<file path="src/rtl/accum_pkg.sv">
// Shared definitions for the frame accumulator: FSM state encodings and the
// operand-count width helper. Optional saturation is enabled by ACCUM_SAT_EN.
package accum_pkg;

  localparam logic [0:0] ST_ACC  = 1'b0;
  localparam logic [0:0] ST_HOLD = 1'b1;

  // Counter must hold the value NUM itself, hence the extra bit.
  function automatic int cnt_width(input int num);
    return $clog2(num) + 1;
  endfunction

endpackage

</file>
<file path="src/rtl/fa_nbit.sv">
// BIT-wide ripple adder with carry-in and carry-out, used as the accumulator datapath.
module fa_nbit #(
  parameter int BIT = 4
) (
  input  logic [BIT-1:0] a_i,
  input  logic [BIT-1:0] b_i,
  input  logic           cin_i,
  output logic [BIT-1:0] sum_o,
  output logic           cout_o
);

  logic [BIT:0] full_s;

  // Widen by one bit so the carry-out falls out of the addition.
  always_comb begin
    full_s = {1'b0, a_i} + {1'b0, b_i} + {{BIT{1'b0}}, cin_i};
    sum_o  = full_s[BIT-1:0];
    cout_o = full_s[BIT];
  end

endmodule

</file>
<file path="src/rtl/accum_nbit.sv">
// Frame accumulator: sums NUM operands, then holds the sum and sticky carry flag
// until the consumer takes it. Define ACCUM_SAT_EN to saturate instead of wrapping.
module accum_nbit
  import accum_pkg::*;
#(
  parameter int BIT = 4,
  parameter int NUM = 4
) (
  input  logic           clk_i,
  input  logic           rst_i,
  input  logic           in_valid_i,
  output logic           in_ready_o,
  input  logic [BIT-1:0] data_i,
  output logic           out_valid_o,
  input  logic           out_ready_i,
  output logic [BIT-1:0] sum_o,
  output logic           ovf_o
);

  localparam int CW = cnt_width(NUM);

  logic [0:0]     state_r;
  logic [BIT-1:0] acc_r;
  logic           ovf_r;
  logic [CW-1:0]  cnt_r;
  logic [BIT-1:0] add_sum_s;
  logic           add_cout_s;
  logic [BIT-1:0] acc_next_s;
  logic           accept_s;
  logic           last_s;

  fa_nbit #(.BIT(BIT)) u_add (
    .a_i    (acc_r),
    .b_i    (data_i),
    .cin_i  (1'b0),
    .sum_o  (add_sum_s),
    .cout_o (add_cout_s)
  );

  // Accept qualification and next accumulator value.
  always_comb begin
    accept_s = in_valid_i & (state_r == ST_ACC);
    last_s   = (cnt_r == CW'(NUM - 1));
`ifdef ACCUM_SAT_EN
    // Once saturated, all-ones plus anything either carries or stays all-ones.
    if (add_cout_s) begin
      acc_next_s = {BIT{1'b1}};
    end else begin
      acc_next_s = add_sum_s;
    end
`else
    acc_next_s = add_sum_s;
`endif
  end

  // FSM, operand count, accumulator and sticky overflow.
  always_ff @(posedge clk_i) begin
    if (rst_i) begin
      state_r <= ST_ACC;
      acc_r   <= {BIT{1'b0}};
      ovf_r   <= 1'b0;
      cnt_r   <= {CW{1'b0}};
    end else begin
      case (state_r)
        ST_ACC: begin
          if (accept_s) begin
            acc_r   <= acc_next_s;
            ovf_r   <= ovf_r | add_cout_s;
            cnt_r   <= cnt_r + CW'(1);
            state_r <= last_s ? ST_HOLD : ST_ACC;
          end else begin
            state_r <= ST_ACC;
          end
        end
        ST_HOLD: begin
          if (out_ready_i) begin
            acc_r   <= {BIT{1'b0}};
            ovf_r   <= 1'b0;
            cnt_r   <= {CW{1'b0}};
            state_r <= ST_ACC;
          end else begin
            state_r <= ST_HOLD;
          end
        end
        default: begin
          state_r <= ST_ACC;
        end
      endcase
    end
  end

  // Outputs decode directly from registered state; result lines are zero while accumulating.
  always_comb begin
    in_ready_o  = (state_r == ST_ACC);
    out_valid_o = (state_r == ST_HOLD);
    if (state_r == ST_HOLD) begin
      sum_o = acc_r;
      ovf_o = ovf_r;
    end else begin
      sum_o = {BIT{1'b0}};
      ovf_o = 1'b0;
    end
  end

endmodule

</file>
<file path="config.mk">
export PLATFORM = ihp-sg13g2
export DESIGN_NAME = accum_nbit
export DESIGN_NICKNAME = d
export VERILOG_FILES = /design/src/rtl/accum_pkg.sv /design/src/rtl/fa_nbit.sv /design/src/rtl/accum_nbit.sv
export SDC_FILE = /design/constraint.sdc
export NUM_CORES = 1
export LEC_CHECK = 0
export BUFFER_PORTS_ARGS = -buffer_cell sg13g2_buf_1
export CAP_MARGIN = 0
export CORE_AREA = 24 24 87 90
export CTS_CLUSTER_DIAMETER = 30
export DETAILED_ROUTE_END_ITERATION = 6
export DIE_AREA = 0 0 111 114
export PLACE_DENSITY_LB_ADDON = 0.15
export SLEW_MARGIN = 20
export SYNTH_ARGS = -nofsm -noshare
export SYNTH_HDL_FRONTEND = slang
export SYNTH_HIERARCHICAL = 1
export SYNTH_SLANG_ARGS = --single-unit
export TNS_END_PERCENT = 5
</file>
<file path="constraint.sdc">
create_clock -name clk_i -period 1.05 [get_ports clk_i]
set_input_delay 0.1575 -clock clk_i [delete_from_list [all_inputs] [get_ports clk_i]]
set_output_delay 0.1575 -clock clk_i [all_outputs]
set_load 0.01 [all_outputs]
</file>
After elaboration in Yosys (flattened, before gate mapping)
Cells that the tools add are included.
{ "word_totals": {"reg_bits": 9, "in_bits": 8, "output_inout_bits": 7, "wordCells": 28} }
{ "op_classes": {"n_addsub": 2, "n_eq_ne": 3, "muxes": 15, "bitwise_logic": 3, "n_reduce_logical": 1} }
{ "ops": {"columns": ["op", "count"], "rows": [
  ["4-bit 2-to-1 mux", 3],
  ["4-bit case mux with 2 select lines", 1],
  ["1-bit 2-to-1 mux", 6],
  ["3-bit 2-to-1 mux", 2],
  ["3-bit case mux with 2 select lines", 1],
  ["4-bit by 4-bit adder with 5-bit output", 1],
  ["1-bit case mux with 2 select lines", 2],
  ["3-bit by 1-bit adder with 3-bit output, second input constant", 1],
  ["3-bit by 2-bit == test with 1-bit output, second input constant", 1],
  ["2-bit by 1-bit != test with 1-bit output, second input constant", 1],
  ["2-bit != test, second input constant", 1],
  ["2-bit AND reduction", 1],
  ["1-bit AND", 1],
  ["1-bit inverter", 1],
  ["1-bit bitwise OR", 1]
]} }

Depth between registers and ports, before layout
Gate-level depths: netlist of the first run.
{ "logic_depth": {"word_depth": 4, "ltp_mapped": 6, "depth_no_buf": 6} }

By module
The synthesis of the first run kept the hierarchy.
{ "by_module_without_submodules": {"columns": ["mod", "instances", "cells_per_inst", "area_each_um2", "seq_area_each_um2"], "rows": [
  ["accum_nbit", 1, 52, 845.5, 440.9],
  ["fa_nbit", 1, 21, 243.1, 0.0]
]} }

Worst setup path before layout of the first run
Ideal clock, no wire load.
{ "synth_path": {"path_type": "register -> register", "startpoint": "reg acc_r[0]", "endpoint": "reg acc_r[3]", "setup_time_ps": 122, "arrival_ps": 680, "required_time_ps": 928, "slack_ps": 247, "stages_incl_launch_ff": 7, "n_path_buf": 0, "period_less_slack_ps": 803, "cell_sequence": "dfrbpq_1 nor2_2 nor3_2 o21ai_1 xnor2_1 nand2_1 a21oi_1"} }
{ "synth_between": {"elab_chain_len": 3} }
{ "synth_rtl": {"columns": ["item", "line", "source"], "rows": [
  ["start, declared", "accum_nbit.sv:23", "logic [BIT-1:0] acc_r;"],
  ["start signal, assigned", "accum_nbit.sv:60", "acc_r <= {BIT{1'b0}};"],
  ["start signal, assigned", "accum_nbit.sv:67", "acc_r <= acc_next_s;"],
  ["start signal, assigned", "accum_nbit.sv:77", "acc_r <= {BIT{1'b0}};"],
  ["4-bit by 4-bit adder with 5-bit output", "fa_nbit.sv:16", "full_s = {1'b0, a_i} + {1'b0, b_i} + {{BIT{1'b0}}, cin_i};"],
  ["named net acc_next_s[3]", "accum_nbit.sv:28", "logic [BIT-1:0] acc_next_s;"],
  ["4-bit 2-to-1 mux", "accum_nbit.sv:66", "if (accept_s) begin"],
  ["4-bit case mux with 2 select lines", "accum_nbit.sv:64", "case (state_r)"]
]} }
The timed path passes the listed nets, and every way through them passes these cells. The select of a mux whose other input is x is not followed.
A chain may end at the register's enable or synchronous reset.

Worst setup path in the final report of the first run
{ "layout_path": {"startpoint": "reg acc_r[1]", "endpoint": "reg ovf_r"} }
{ "layout_between": {"elab_chain_len": 4} }
{ "layout_rtl": {"columns": ["item", "line", "source"], "rows": [
  ["4-bit by 4-bit adder with 5-bit output", "fa_nbit.sv:16", null],
  ["named net add_cout_s", "accum_nbit.sv:27", "logic add_cout_s;"],
  ["1-bit bitwise OR", "accum_nbit.sv:68", "ovf_r <= ovf_r | add_cout_s;"],
  ["1-bit 2-to-1 mux", "accum_nbit.sv:66", null],
  ["1-bit case mux with 2 select lines", "accum_nbit.sv:64", null],
  ["end signal, assigned", "accum_nbit.sv:68", null],
  ["end, declared", "accum_nbit.sv:24", "logic ovf_r;"]
]} }
The timed path passes the listed nets, and every way through them passes these cells. The select of a mux whose other input is x is not followed.

==> results of run 1 <==
## placed cells by master (no fill, tap or decap), types with 2 or more instances in the layout
cell type | netlist | layout
buf_1 | 0 | 18
a22oi_1 | 2 | 2
nor2_1 | 5 | 5
o21ai_1 | 2 | 2
nand2_1 | 7 | 7
and2_1 | 6 | 6
dfrbpq_1 | 9 | 9
a21oi_1 | 9 | 9
tielo | 1 | 3
xnor2_1 | 6 | 6
nor2_2 | 2 | 2
nand2b_1 | 6 | 6
buf_2 | 0 | 3
xor2_1 | 2 | 2
tiehi | 1 | 9
inv_1 | 3 | 4
## flip-flops by register name, summed over array words and instances, names as in the netlist
register     flops
out_valid_o      1
acc_r            4
ovf_r            1
cnt_r            3
## critical path: cells and delay by family, from the launching register on
family             cells  cell delay, ps
DFF                    1             260
and+or+nand+nor        3             250
AOI/OAI and AO/OA      3             300
## worst max path at each step
stage,end,depth (start not counted),start
final,ovf_r,6,acc_r[1]
after global routing,ovf_r,6,acc_r[1]
after CTS,sum_o[1],3,out_valid_o
after detailed placement,acc_r[3],7,data_i[1]
after global placement,acc_r[3],7,data_i[1]
after floorplan,acc_r[3],6,acc_r[0]
## routing by layer
layer	routed length, microns	vias to the layer above	share of wire
Metal3	998	6	0.48
Metal5	0	-	0
Metal2	1048	215	0.51
Metal1	-	298	-
Metal4	19	0	0.0092
## through the flow
step	hold WS [ps]	total power [W]
floorplan	210.2	0.0005990
global placement	295.8	0.0006294
detailed placement	308.7	0.0006307
CTS	181.1	0.0007706
global route	177.1	0.0008043
finish	183.5	0.0007606
## logic make-up after synthesis
family	Yosys count
XOR/XNOR	8
other	2
AND/OR/NAND/NOR	34
AO/OA/AOI/OAI	15
buffers and inverters	4
flip-flops	9
multiplexers	1
## final cells by class
type / instances / area [sq um] / area share
repair buffers: 18 / 130.6 / 0.1004
multi-input cells: 58 / 593.3 / 0.4561
clock buffers: 3 / 27.22 / 0.02092
inverters: 3 / 16.33 / 0.01255
tie cells: 12 / 87.09 / 0.06695
flip-flops and latches: 9 / 440.9 / 0.3389
clock inverters: 1 / 5.443 / 0.004184
## where the power goes
| group | internal [W] | total, W | switching [W] |
|---|---|---|---|
| Sequential | 0.000494 | 0.000512 | 0.0000178 |
| Combinational | 0.0000536 | 0.000111 | 0.0000570 |
| Clock | 0.0000597 | 0.000138 | 0.0000783 |
==> impl_metrics.py, run 1 <==
metrics = {
    "grt": {
        "busiest_layer": "Metal2",
        "grt_pass1_wl_microns": 3297,
        "grt_usage": 0.02465,
        "grt_use_metal3": 0.04092,
        "grt_use_metal4": 0,
        "use_metal2": 0.06016,
        "antenna_found_initial": 0,
        "first_global_vias": 546,
        "grt-ovfl-total": 0,
        "grt_max_degree": 9,
    },
    "worst_setup_path": {
        "critPathSlowestCell": "dfrbpq_1",
        "r2r-end": "ovf_r",
        "cp_cell_sequence": "nor2_2 > nor3_2 > o21ai_1 > a21oi_1 > a22oi_1 > nor2_1",
        "reg2reg_from": "acc_r[1]",
        "ff2ff_setup_slack_ps": 130,
        "worstRegToRegCells": 6,
        "max_stage_delay_ps": 260,
        "path_max_fanout": 6,
        "cp-start-kind": "flip-flop",
        "crit_path_end_kind": "flip-flop",
        "arrival_ps": 970,
        "critPathKind": "reg2reg",
        "required_ps": 1090,
    },
    "sta": {
        "drv_fanout": 0,
        "hold_viol": 0,
        "period_minus_slack_ps": 921.2,
        "clock_skew_ps": 5.213,
        "tns_ps": 0,
        "relSlewSlack": 0.9289,
        "setup_viol": 0,
        "layout_setup_ws_ps": 128.8,
        "rsz0062_at_grt": "no",
        "fmax_mhz": 1086,
        "drv_slew": 0,
        "tightest_slew_ps": 178.4,
        "finalCritPeriodShare": 0.8773,
    },
    "synthesis": {
        "syn_inst": 73,
        "seq_area_frac_synth": 0.4050,
        "synth_ff_type": "dfrbpq_1",
        "synth_xor_area_frac": 0.1067,
        "synth.distinct_cells": 26,
        "synth_simple_gate_area_frac": 0.2817,
        "syn-mean-instance-area_sq_um": 14.91,
        "synth_area_leaders": "dfrbpq_1 41%, xnor2_1 8.0%, a21oi_1 7.5%, and2_1 5.0%, nand2b_1 5.0%",
        "synth_top_area_frac": 0.4050,
        "yosys_warnings": 4,
        "syn_area_sq_mm": 0.001089,
        "ys_ff_latch": 9,
        "synth_compound_area_frac": 0.1383,
        "synth_top_area_cell": "dfrbpq_1",
        "synth_comb_area_leader": "simple AND/OR/NAND/NOR gates",
        "synth_commonest_cells": "9 x a21oi_1, 9 x dfrbpq_1, 7 x nand2_1",
        "synth.area.mux_share": 0.01833,
    },
    "placed_design": {
        "place_ws_ps": 113.3,
        "placed_cell_area_sq_mm": 0.001268,
        "placed_cells_incl_taps": 100,
        "place.gp.congestion": 0.4915,
        "portBuffers": 14,
        "hpwl_microns": 1692,
    },
    "die": {
        "core-area_sq_mm": 0.003803,
        "die_y_microns": 114,
        "boundaryPins": 15,
        "initial_utilization": 0.2863,
        "fp.dieW_microns": 111,
        "dieArea_sq_mm": 0.01265,
        "rows": 16,
        "tap_cells": 0,
    },
    "clock_network": {
        "cts_buffers": 3,
        "cts_hold_buf": 0,
        "cts_resized": 0,
        "clockRootBuffer": "buf_2",
        "htree_levels": 1,
        "cts.clk_slew.worst_paths_ps": 60,
        "post-cts-setup-buffers": 0,
        "cts_tree": "built",
        "clock_path_buffers": 2,
        "clk-insertion-delay-late_ps": 160,
        "clkSinkCount": 9,
    },
    "power_and_ir_drop": {
        "irDropWorstVdd_mv": 2.423,
        "p_leak_nw": 155.7,
        "cellPowerDensity_mw_per_mm2": 584.6,
    },
    "final_layout": {
        "final_cell_count_no_fill": 104,
        "nFillCells": 274,
        "drive_gt1_frac": 0.08654,
        "diodes": 0,
        "stdcell_area_sq_mm": 0.001301,
        "utilization": 0.3421,
        "syn_to_final_growth_pct": 19.50,
        "fin_nets": 113,
    },
    "min_path": {
        "min_from": "rst_i",
        "hold_depth": 2,
        "hold_end": "acc_r[2]",
        "hold_path_class": "in2reg",
    },
    "drt": {
        "post_drt_wl_per_cell_microns": 19.87,
        "first_iter_violations": 32,
        "drc": 0,
        "drtAntennaViolNets": 0,
        "dr.pass1.iters": 4,
        "finalWirelength_microns": 2066,
        "viasPerCell": 4.990,
        "vias": 519,
    },
    "run": {
        "maxCapViolCount": 0,
    },
    "run_status": {
        "status": "complete, no violations",
    },
}
Power figures use the tool's default switching activity.
==> run 2: changes to the inputs <==
Settings changed: CTS_BUF_LIST set to sg13g2_buf_16, PLACE_DENSITY_LB_ADDON 0.15 to unset.
==> impl_metrics.py, run 2 (synthesis gave the netlist of run 1 again) <==
metrics = {
    "run_status": {
        "status": "complete, no violations",
    },
    "final_layout": {
        "final_cell_count_no_fill": 104,
        "diodes": 0,
        "fin_nets": 113,
        "final_cell_mix": "18 x buf_1, 9 x a21oi_1, 9 x dfrbpq_1, 9 x tiehi, 7 x nand2_1",
        "largest_reg_flops": 4,
        "drive_gt1_frac": 0.08654,
        "stdcell_area_sq_mm": 0.001410,
        "largest_register": "acc_r",
        "reg.largest.list": "acc_r x4, cnt_r x3",
        "mostFrequentLayoutCell": "buf_1",
        "syn_to_final_growth_pct": 29.50,
    },
    "placed_design": {
        "placed_cells_incl_taps": 100,
        "place.gp.congestion": 0.5088,
        "hpwl_microns": 1795,
        "placed_cell_area_sq_mm": 0.001268,
        "portBuffers": 14,
    },
    "drt": {
        "vias": 541,
        "top_layer_used": "Metal4",
        "drc": 0,
        "finalWirelength_microns": 2147,
        "first_iter_violations": 20,
        "wl_metal3_microns": 785,
        "post_drt_wl_per_cell_microns": 20.64,
        "dr.pass1.iters": 4,
        "viasPerCell": 5.202,
        "metal2_length_microns": 1247,
        "route.metal4.wl_microns": 115,
        "drtAntennaViolNets": 0,
    },
    "clock_network": {
        "clk-insertion-delay-late_ps": 120,
        "cts_tree": "built",
        "cts_buffers": 3,
        "clockRootBuffer": "buf_16",
        "cts.clk_slew.worst_paths_ps": 20,
        "clock_path_buffers": 2,
        "cts_hold_buf": 0,
        "htree_levels": 1,
        "clkSinkCount": 9,
        "cts_resized": 0,
        "post-cts-setup-buffers": 0,
    },
    "worst_setup_path": {
        "cp-start-kind": "flip-flop",
        "path_max_fanout": 6,
        "cp_cell_sequence": "nor2_2 > nor3_2 > o21ai_1 > a21oi_1 > a22oi_1 > nor2_1",
        "worstRegToRegCells": 6,
        "r2r-end": "ovf_r",
        "critPathSlowestCell": "dfrbpq_1",
        "arrival_ps": 890,
        "max_stage_delay_ps": 240,
        "reg2reg_from": "acc_r[1]",
        "ff2ff_setup_slack_ps": 160,
        "crit_path_end_kind": "flip-flop",
        "critPathKind": "reg2reg",
        "required_ps": 1050,
    },
    "power_and_ir_drop": {
        "irDropWorstVdd_mv": 2.340,
        "cellPowerDensity_mw_per_mm2": 829.0,
        "p_leak_nw": 154.9,
        "total_power_w": 0.001169,
    },
    "sta": {
        "drv_slew": 0,
        "rsz0062_at_grt": "no",
        "hold_viol": 0,
        "fmax_mhz": 1123,
        "relSlewSlack": 0.9337,
        "drv_fanout": 0,
        "tns_ps": 0,
        "clock_skew_ps": 0.8768,
        "tightest_slew_ps": 166.2,
        "setup_viol": 0,
        "finalCritPeriodShare": 0.8479,
        "period_minus_slack_ps": 890.3,
    },
    "grt": {
        "antenna_found_initial": 0,
        "grt_max_degree": 9,
        "grt_usage": 0.02531,
        "grt-ovfl-total": 0,
        "grt_pass1_wl_microns": 3355,
        "first_global_vias": 556,
    },
    "die": {
        "boundaryPins": 15,
        "tap_cells": 0,
        "core-area_sq_mm": 0.003803,
        "fp.dieW_microns": 111,
        "die_y_microns": 114,
        "initial_utilization": 0.2863,
        "rows": 16,
        "dieArea_sq_mm": 0.01265,
    },
    "min_path": {
        "min_from": "rst_i",
        "hold_end": "acc_r[3]",
        "hold_path_class": "in2reg",
        "hold_depth": 2,
    },
    "run": {
        "maxCapViolCount": 0,
    },
}
[run 2: cell types whose count changed in the layout (fill, tap and decap cells not counted)]
cell / change
buf_16: +3
buf_2: -3
[run 2: critical path: cells and delay by family (launching register included)]
kind	cells	cell delay (ps)
simple gates	3	240
compound gates	3	290
flops	1	240
[run 2: area by class of cell]
type                            count  area (sq um)
Sequential cell                     9         440.9
Inverter                            3         16.33
Fill cell                         253          2393
Timing Repair Buffer               18         130.6
Clock inverter                      1         5.443
Multi-Input combinational cell     58         593.3
Tie cell                           12         87.09
Clock buffer                        3         136.1
[run 2: power breakdown]
group / total [W] / switching, W / internal [W]
registers: 0.000517 / 0.0000187 / 0.000499
clock network: 0.000539 / 0.000121 / 0.000418
logic: 0.000113 / 0.0000589 / 0.0000536
total: 0.00117 / 0.000198 / 0.000970
[run 2: metal layers]
layer   up-vias  GRT usage
Metal5        -          0
Metal4        0   0.007713
Metal3       16    0.03211
Metal2      226    0.06749
Metal1      299          -
[run 2: how the worst max path moves through the flow]
stage | from | endpoint | slack [ps] | depth (start not counted)
2_1_floorplan | acc_r[0] | acc_r[3] | 250 | 6
3_3_place_gp | data_i[1] | acc_r[3] | 160 | 7
3_5_place_dp | data_i[1] | acc_r[3] | 160 | 7
4_1_cts | acc_r[1] | ovf_r | 170 | 6
5_1_grt | acc_r[1] | ovf_r | 80 | 6
6_report | acc_r[1] | ovf_r | 160 | 6
[run 2: metrics by stage]
stage	util	setup slack [ps]	hold slack, ps
4_1_cts	0.3707	174.5	208.2
3_3_place_gp	0.3335	163.2	301.7
5_1_grt	0.3707	84.54	218.9
3_5_place_dp	0.3335	161.7	307.3
6_report	0.3707	159.7	210.4
2_1_floorplan	-	247.3	210.2
==> run 3: changes to the inputs <==
Settings changed: ABC_AREA set to 1.
Clock period 1.05 ns to 0.9 ns, I/O delays scaled along.
==> impl_metrics.py, run 3 <==
metrics = {
    "run_status": {
        "status": "complete, no violations",
    },
    "synthesis": {
        "ys_ff_latch": 9,
        "syn_inst": 85,
        "yosys_warnings": 4,
        "syn-mean-instance-area_sq_um": 13.04,
        "synth_top_area_cell": "dfrbpq_1",
        "synth_ff_type": "dfrbpq_1",
        "synth_area_leaders": "dfrbpq_1 40%, nand2_1 14%, a21oi_1 6.5%, xor2_1 6.5%, inv_1 5.9%",
        "synth_top_area_frac": 0.3977,
        "seq_area_frac_synth": 0.3977,
        "synth.distinct_cells": 18,
        "synth_commonest_cells": "22 x nand2_1, 12 x inv_1, 9 x dfrbpq_1",
        "synth_most_common_cell": "nand2_1",
        "syn_area_sq_mm": 0.001109,
    },
    "sta": {
        "clock_skew_ps": 0.4761,
        "hold_viol": 0,
        "fmax_mhz": 1157,
        "finalCritPeriodShare": 0.9600,
        "period_minus_slack_ps": 864.0,
        "tightest_slew_ps": 167.9,
        "drv_slew": 0,
        "rsz0062_at_grt": "yes",
        "relSlewSlack": 0.9330,
        "setup_viol": 0,
        "drv_fanout": 0,
    },
    "clock_network": {
        "clk-insertion-delay-late_ps": 120,
        "clkSinkCount": 9,
        "cts_hold_buf": 0,
        "cts_buffers": 3,
        "cts_tree": "built",
        "clockRootBuffer": "buf_16",
        "cts.clk_slew.worst_paths_ps": 20,
        "clock_path_buffers": 2,
        "htree_levels": 1,
    },
    "final_layout": {
        "final_cell_mix": "26 x buf_1, 16 x nand2_1, 13 x inv_1",
        "drive_gt1_frac": 0.1721,
        "diodes": 0,
        "fin_nets": 131,
        "ff_latch_area_sq_um": 442.7,
        "multi_input_area_sq_um": 567.9,
        "nFillCells": 253,
        "syn_to_final_growth_pct": 36.01,
        "largest_register": "acc_r",
        "mostFrequentLayoutCell": "buf_1",
        "largest_reg_flops": 4,
        "utilization": 0.3965,
        "reg.largest.list": "acc_r x4, cnt_r x3",
    },
    "die": {
        "core-area_sq_mm": 0.003803,
        "initial_utilization": 0.2915,
        "tap_cells": 0,
        "dieArea_sq_mm": 0.01265,
        "die_y_microns": 114,
        "rows": 16,
        "boundaryPins": 15,
        "fp.dieW_microns": 111,
    },
    "drt": {
        "viasPerCell": 4.557,
        "post_drt_wl_per_cell_microns": 16.70,
        "first_iter_violations": 42,
        "vias": 556,
        "drtAntennaViolNets": 0,
        "drc": 0,
        "finalWirelength_microns": 2038,
        "dr.pass1.iters": 4,
    },
    "run": {
        "maxCapViolCount": 0,
    },
    "power_and_ir_drop": {
        "cellPowerDensity_mw_per_mm2": 927.0,
        "p_sw_w": 0.0002515,
        "total_power_w": 0.001398,
        "irDropWorstVdd_mv": 5.544,
        "p_int_w": 0.001146,
        "pwr-share-comb": 0.122,
        "power_frac_clock": 0.451,
        "p_leak_nw": 149.4,
        "p_seq_frac": 0.427,
        "p_sw_frac": 0.1800,
    },
    "worst_setup_path": {
        "cp-start-kind": "flip-flop",
        "arrival_ps": 860,
        "critPathKind": "reg2reg",
        "path_max_fanout": 2,
        "max_stage_delay_ps": 180,
        "required_ps": 900,
        "cp_cell_sequence": "xor2_1 > nand2_1 > nand2_2 > nand2_2 > nand2_2 > nand2_2 > nand2_2 > nand2_2 > a21oi_2",
        "critPathSlowestCell": "dfrbpq_1",
        "ff2ff_setup_slack_ps": 40,
        "worstRegToRegCells": 9,
        "crit_path_end_kind": "flip-flop",
        "path_depth": 9,
        "path_buf_inv": 0,
        "crit_top_cell": "nand2_2",
        "critPathTopFamily": "simple AND/OR/NAND/NOR gates",
    },
    "min_path": {
        "hold_depth": 4,
        "hold_path_class": "in2reg",
    },
    "grt": {
        "grt_pass1_wl_microns": 3283,
        "grt_use_metal4": 0,
        "grt_usage": 0.02514,
        "grt_use_metal3": 0.03666,
        "grt-ovfl-total": 0,
        "busiest_layer": "Metal2",
        "use_metal2": 0.06826,
        "grt_max_degree": 8,
        "antenna_found_initial": 0,
        "first_global_vias": 581,
    },
    "placed_design": {
        "hpwl_microns": 1674,
        "place.gp.congestion": 0.4903,
        "portBuffers": 14,
    },
}
-- run 3: worst paths after layout --
check | start | end
setup / recovery | acc_r[1] | acc_r[3]
setup reg to reg | acc_r[1] | acc_r[3]
hold / removal | rst_i | cnt_r[2]
hold reg to reg | ovf_r | ovf_r
-- run 3: cell type report --
| cell class | instances | area share |
|---|---|---|
| clock buffers | 3 | 0.09025 |
| clock inverters | 1 | 0.003610 |
| inverters | 14 | 0.06258 |
| multi-input cells | 59 | 0.3767 |
| flip-flops and latches | 9 | 0.2936 |
| tie cells | 10 | 0.04813 |
| repair buffers | 26 | 0.1252 |
-- run 3: worst reg2reg max path, stage by stage, from the launching register on --
cell and delay, ps:
dfrbpq_1 180, xor2_1 120, nand2_1 80, nand2_2 50
nand2_2 60, nand2_2 60, nand2_2 50, nand2_2 30
nand2_2 50, a21oi_2 60
-- run 3: metrics by stage --
step	hold WS (ps)	setup slack [ps]	instances	TNS [ps]	cell area (sq um)
6_report	226.9	35.99	122	0	1508
5_1_grt	253.0	-45.13	122	-89.81	1508
4_1_cts	227.7	2.786	120	0	1461
3_5_place_dp	279.1	-8.113	116	-8.113	1317
3_3_place_gp	275.9	13.46	116	0	1317
2_1_floorplan	187.7	41.23	93	0	1167
-- run 3: metal layers --
layer	wire, microns	vias to the layer above	part of all wire
Metal1	-	333	-
Metal3	799	6	0.39
Metal2	1217	217	0.60
Metal5	0	-	0
Metal4	21	0	0.010
-- run 3: cell families after synthesis --
kind of cell | share of synthesized area
buffers and inverters | 0.1064
flip-flops | 0.3977
AO/OA/AOI/OAI | 0.09162
XOR/XNOR | 0.07856
other | 0.01309
AND/OR/NAND/NOR | 0.3126
-- run 3: power groups by stage --
stage	registers (W)	logic (W)	clock network, W
3_5_place_dp	0.000600	0.000149	0
2_1_floorplan	0.000600	0.000103	0
5_1_grt	0.000600	0.000191	0.000654
4_1_cts	0.000597	0.000151	0.000637
3_3_place_gp	0.000600	0.000144	0
6_report	0.000597	0.000171	0.000630
-- run 3: repair_timing --
item,in CTS,in global routing
gates resized for setup,1,8
setup buffers,0,2
pin swaps,0,7
setup endpoints to repair,3,2
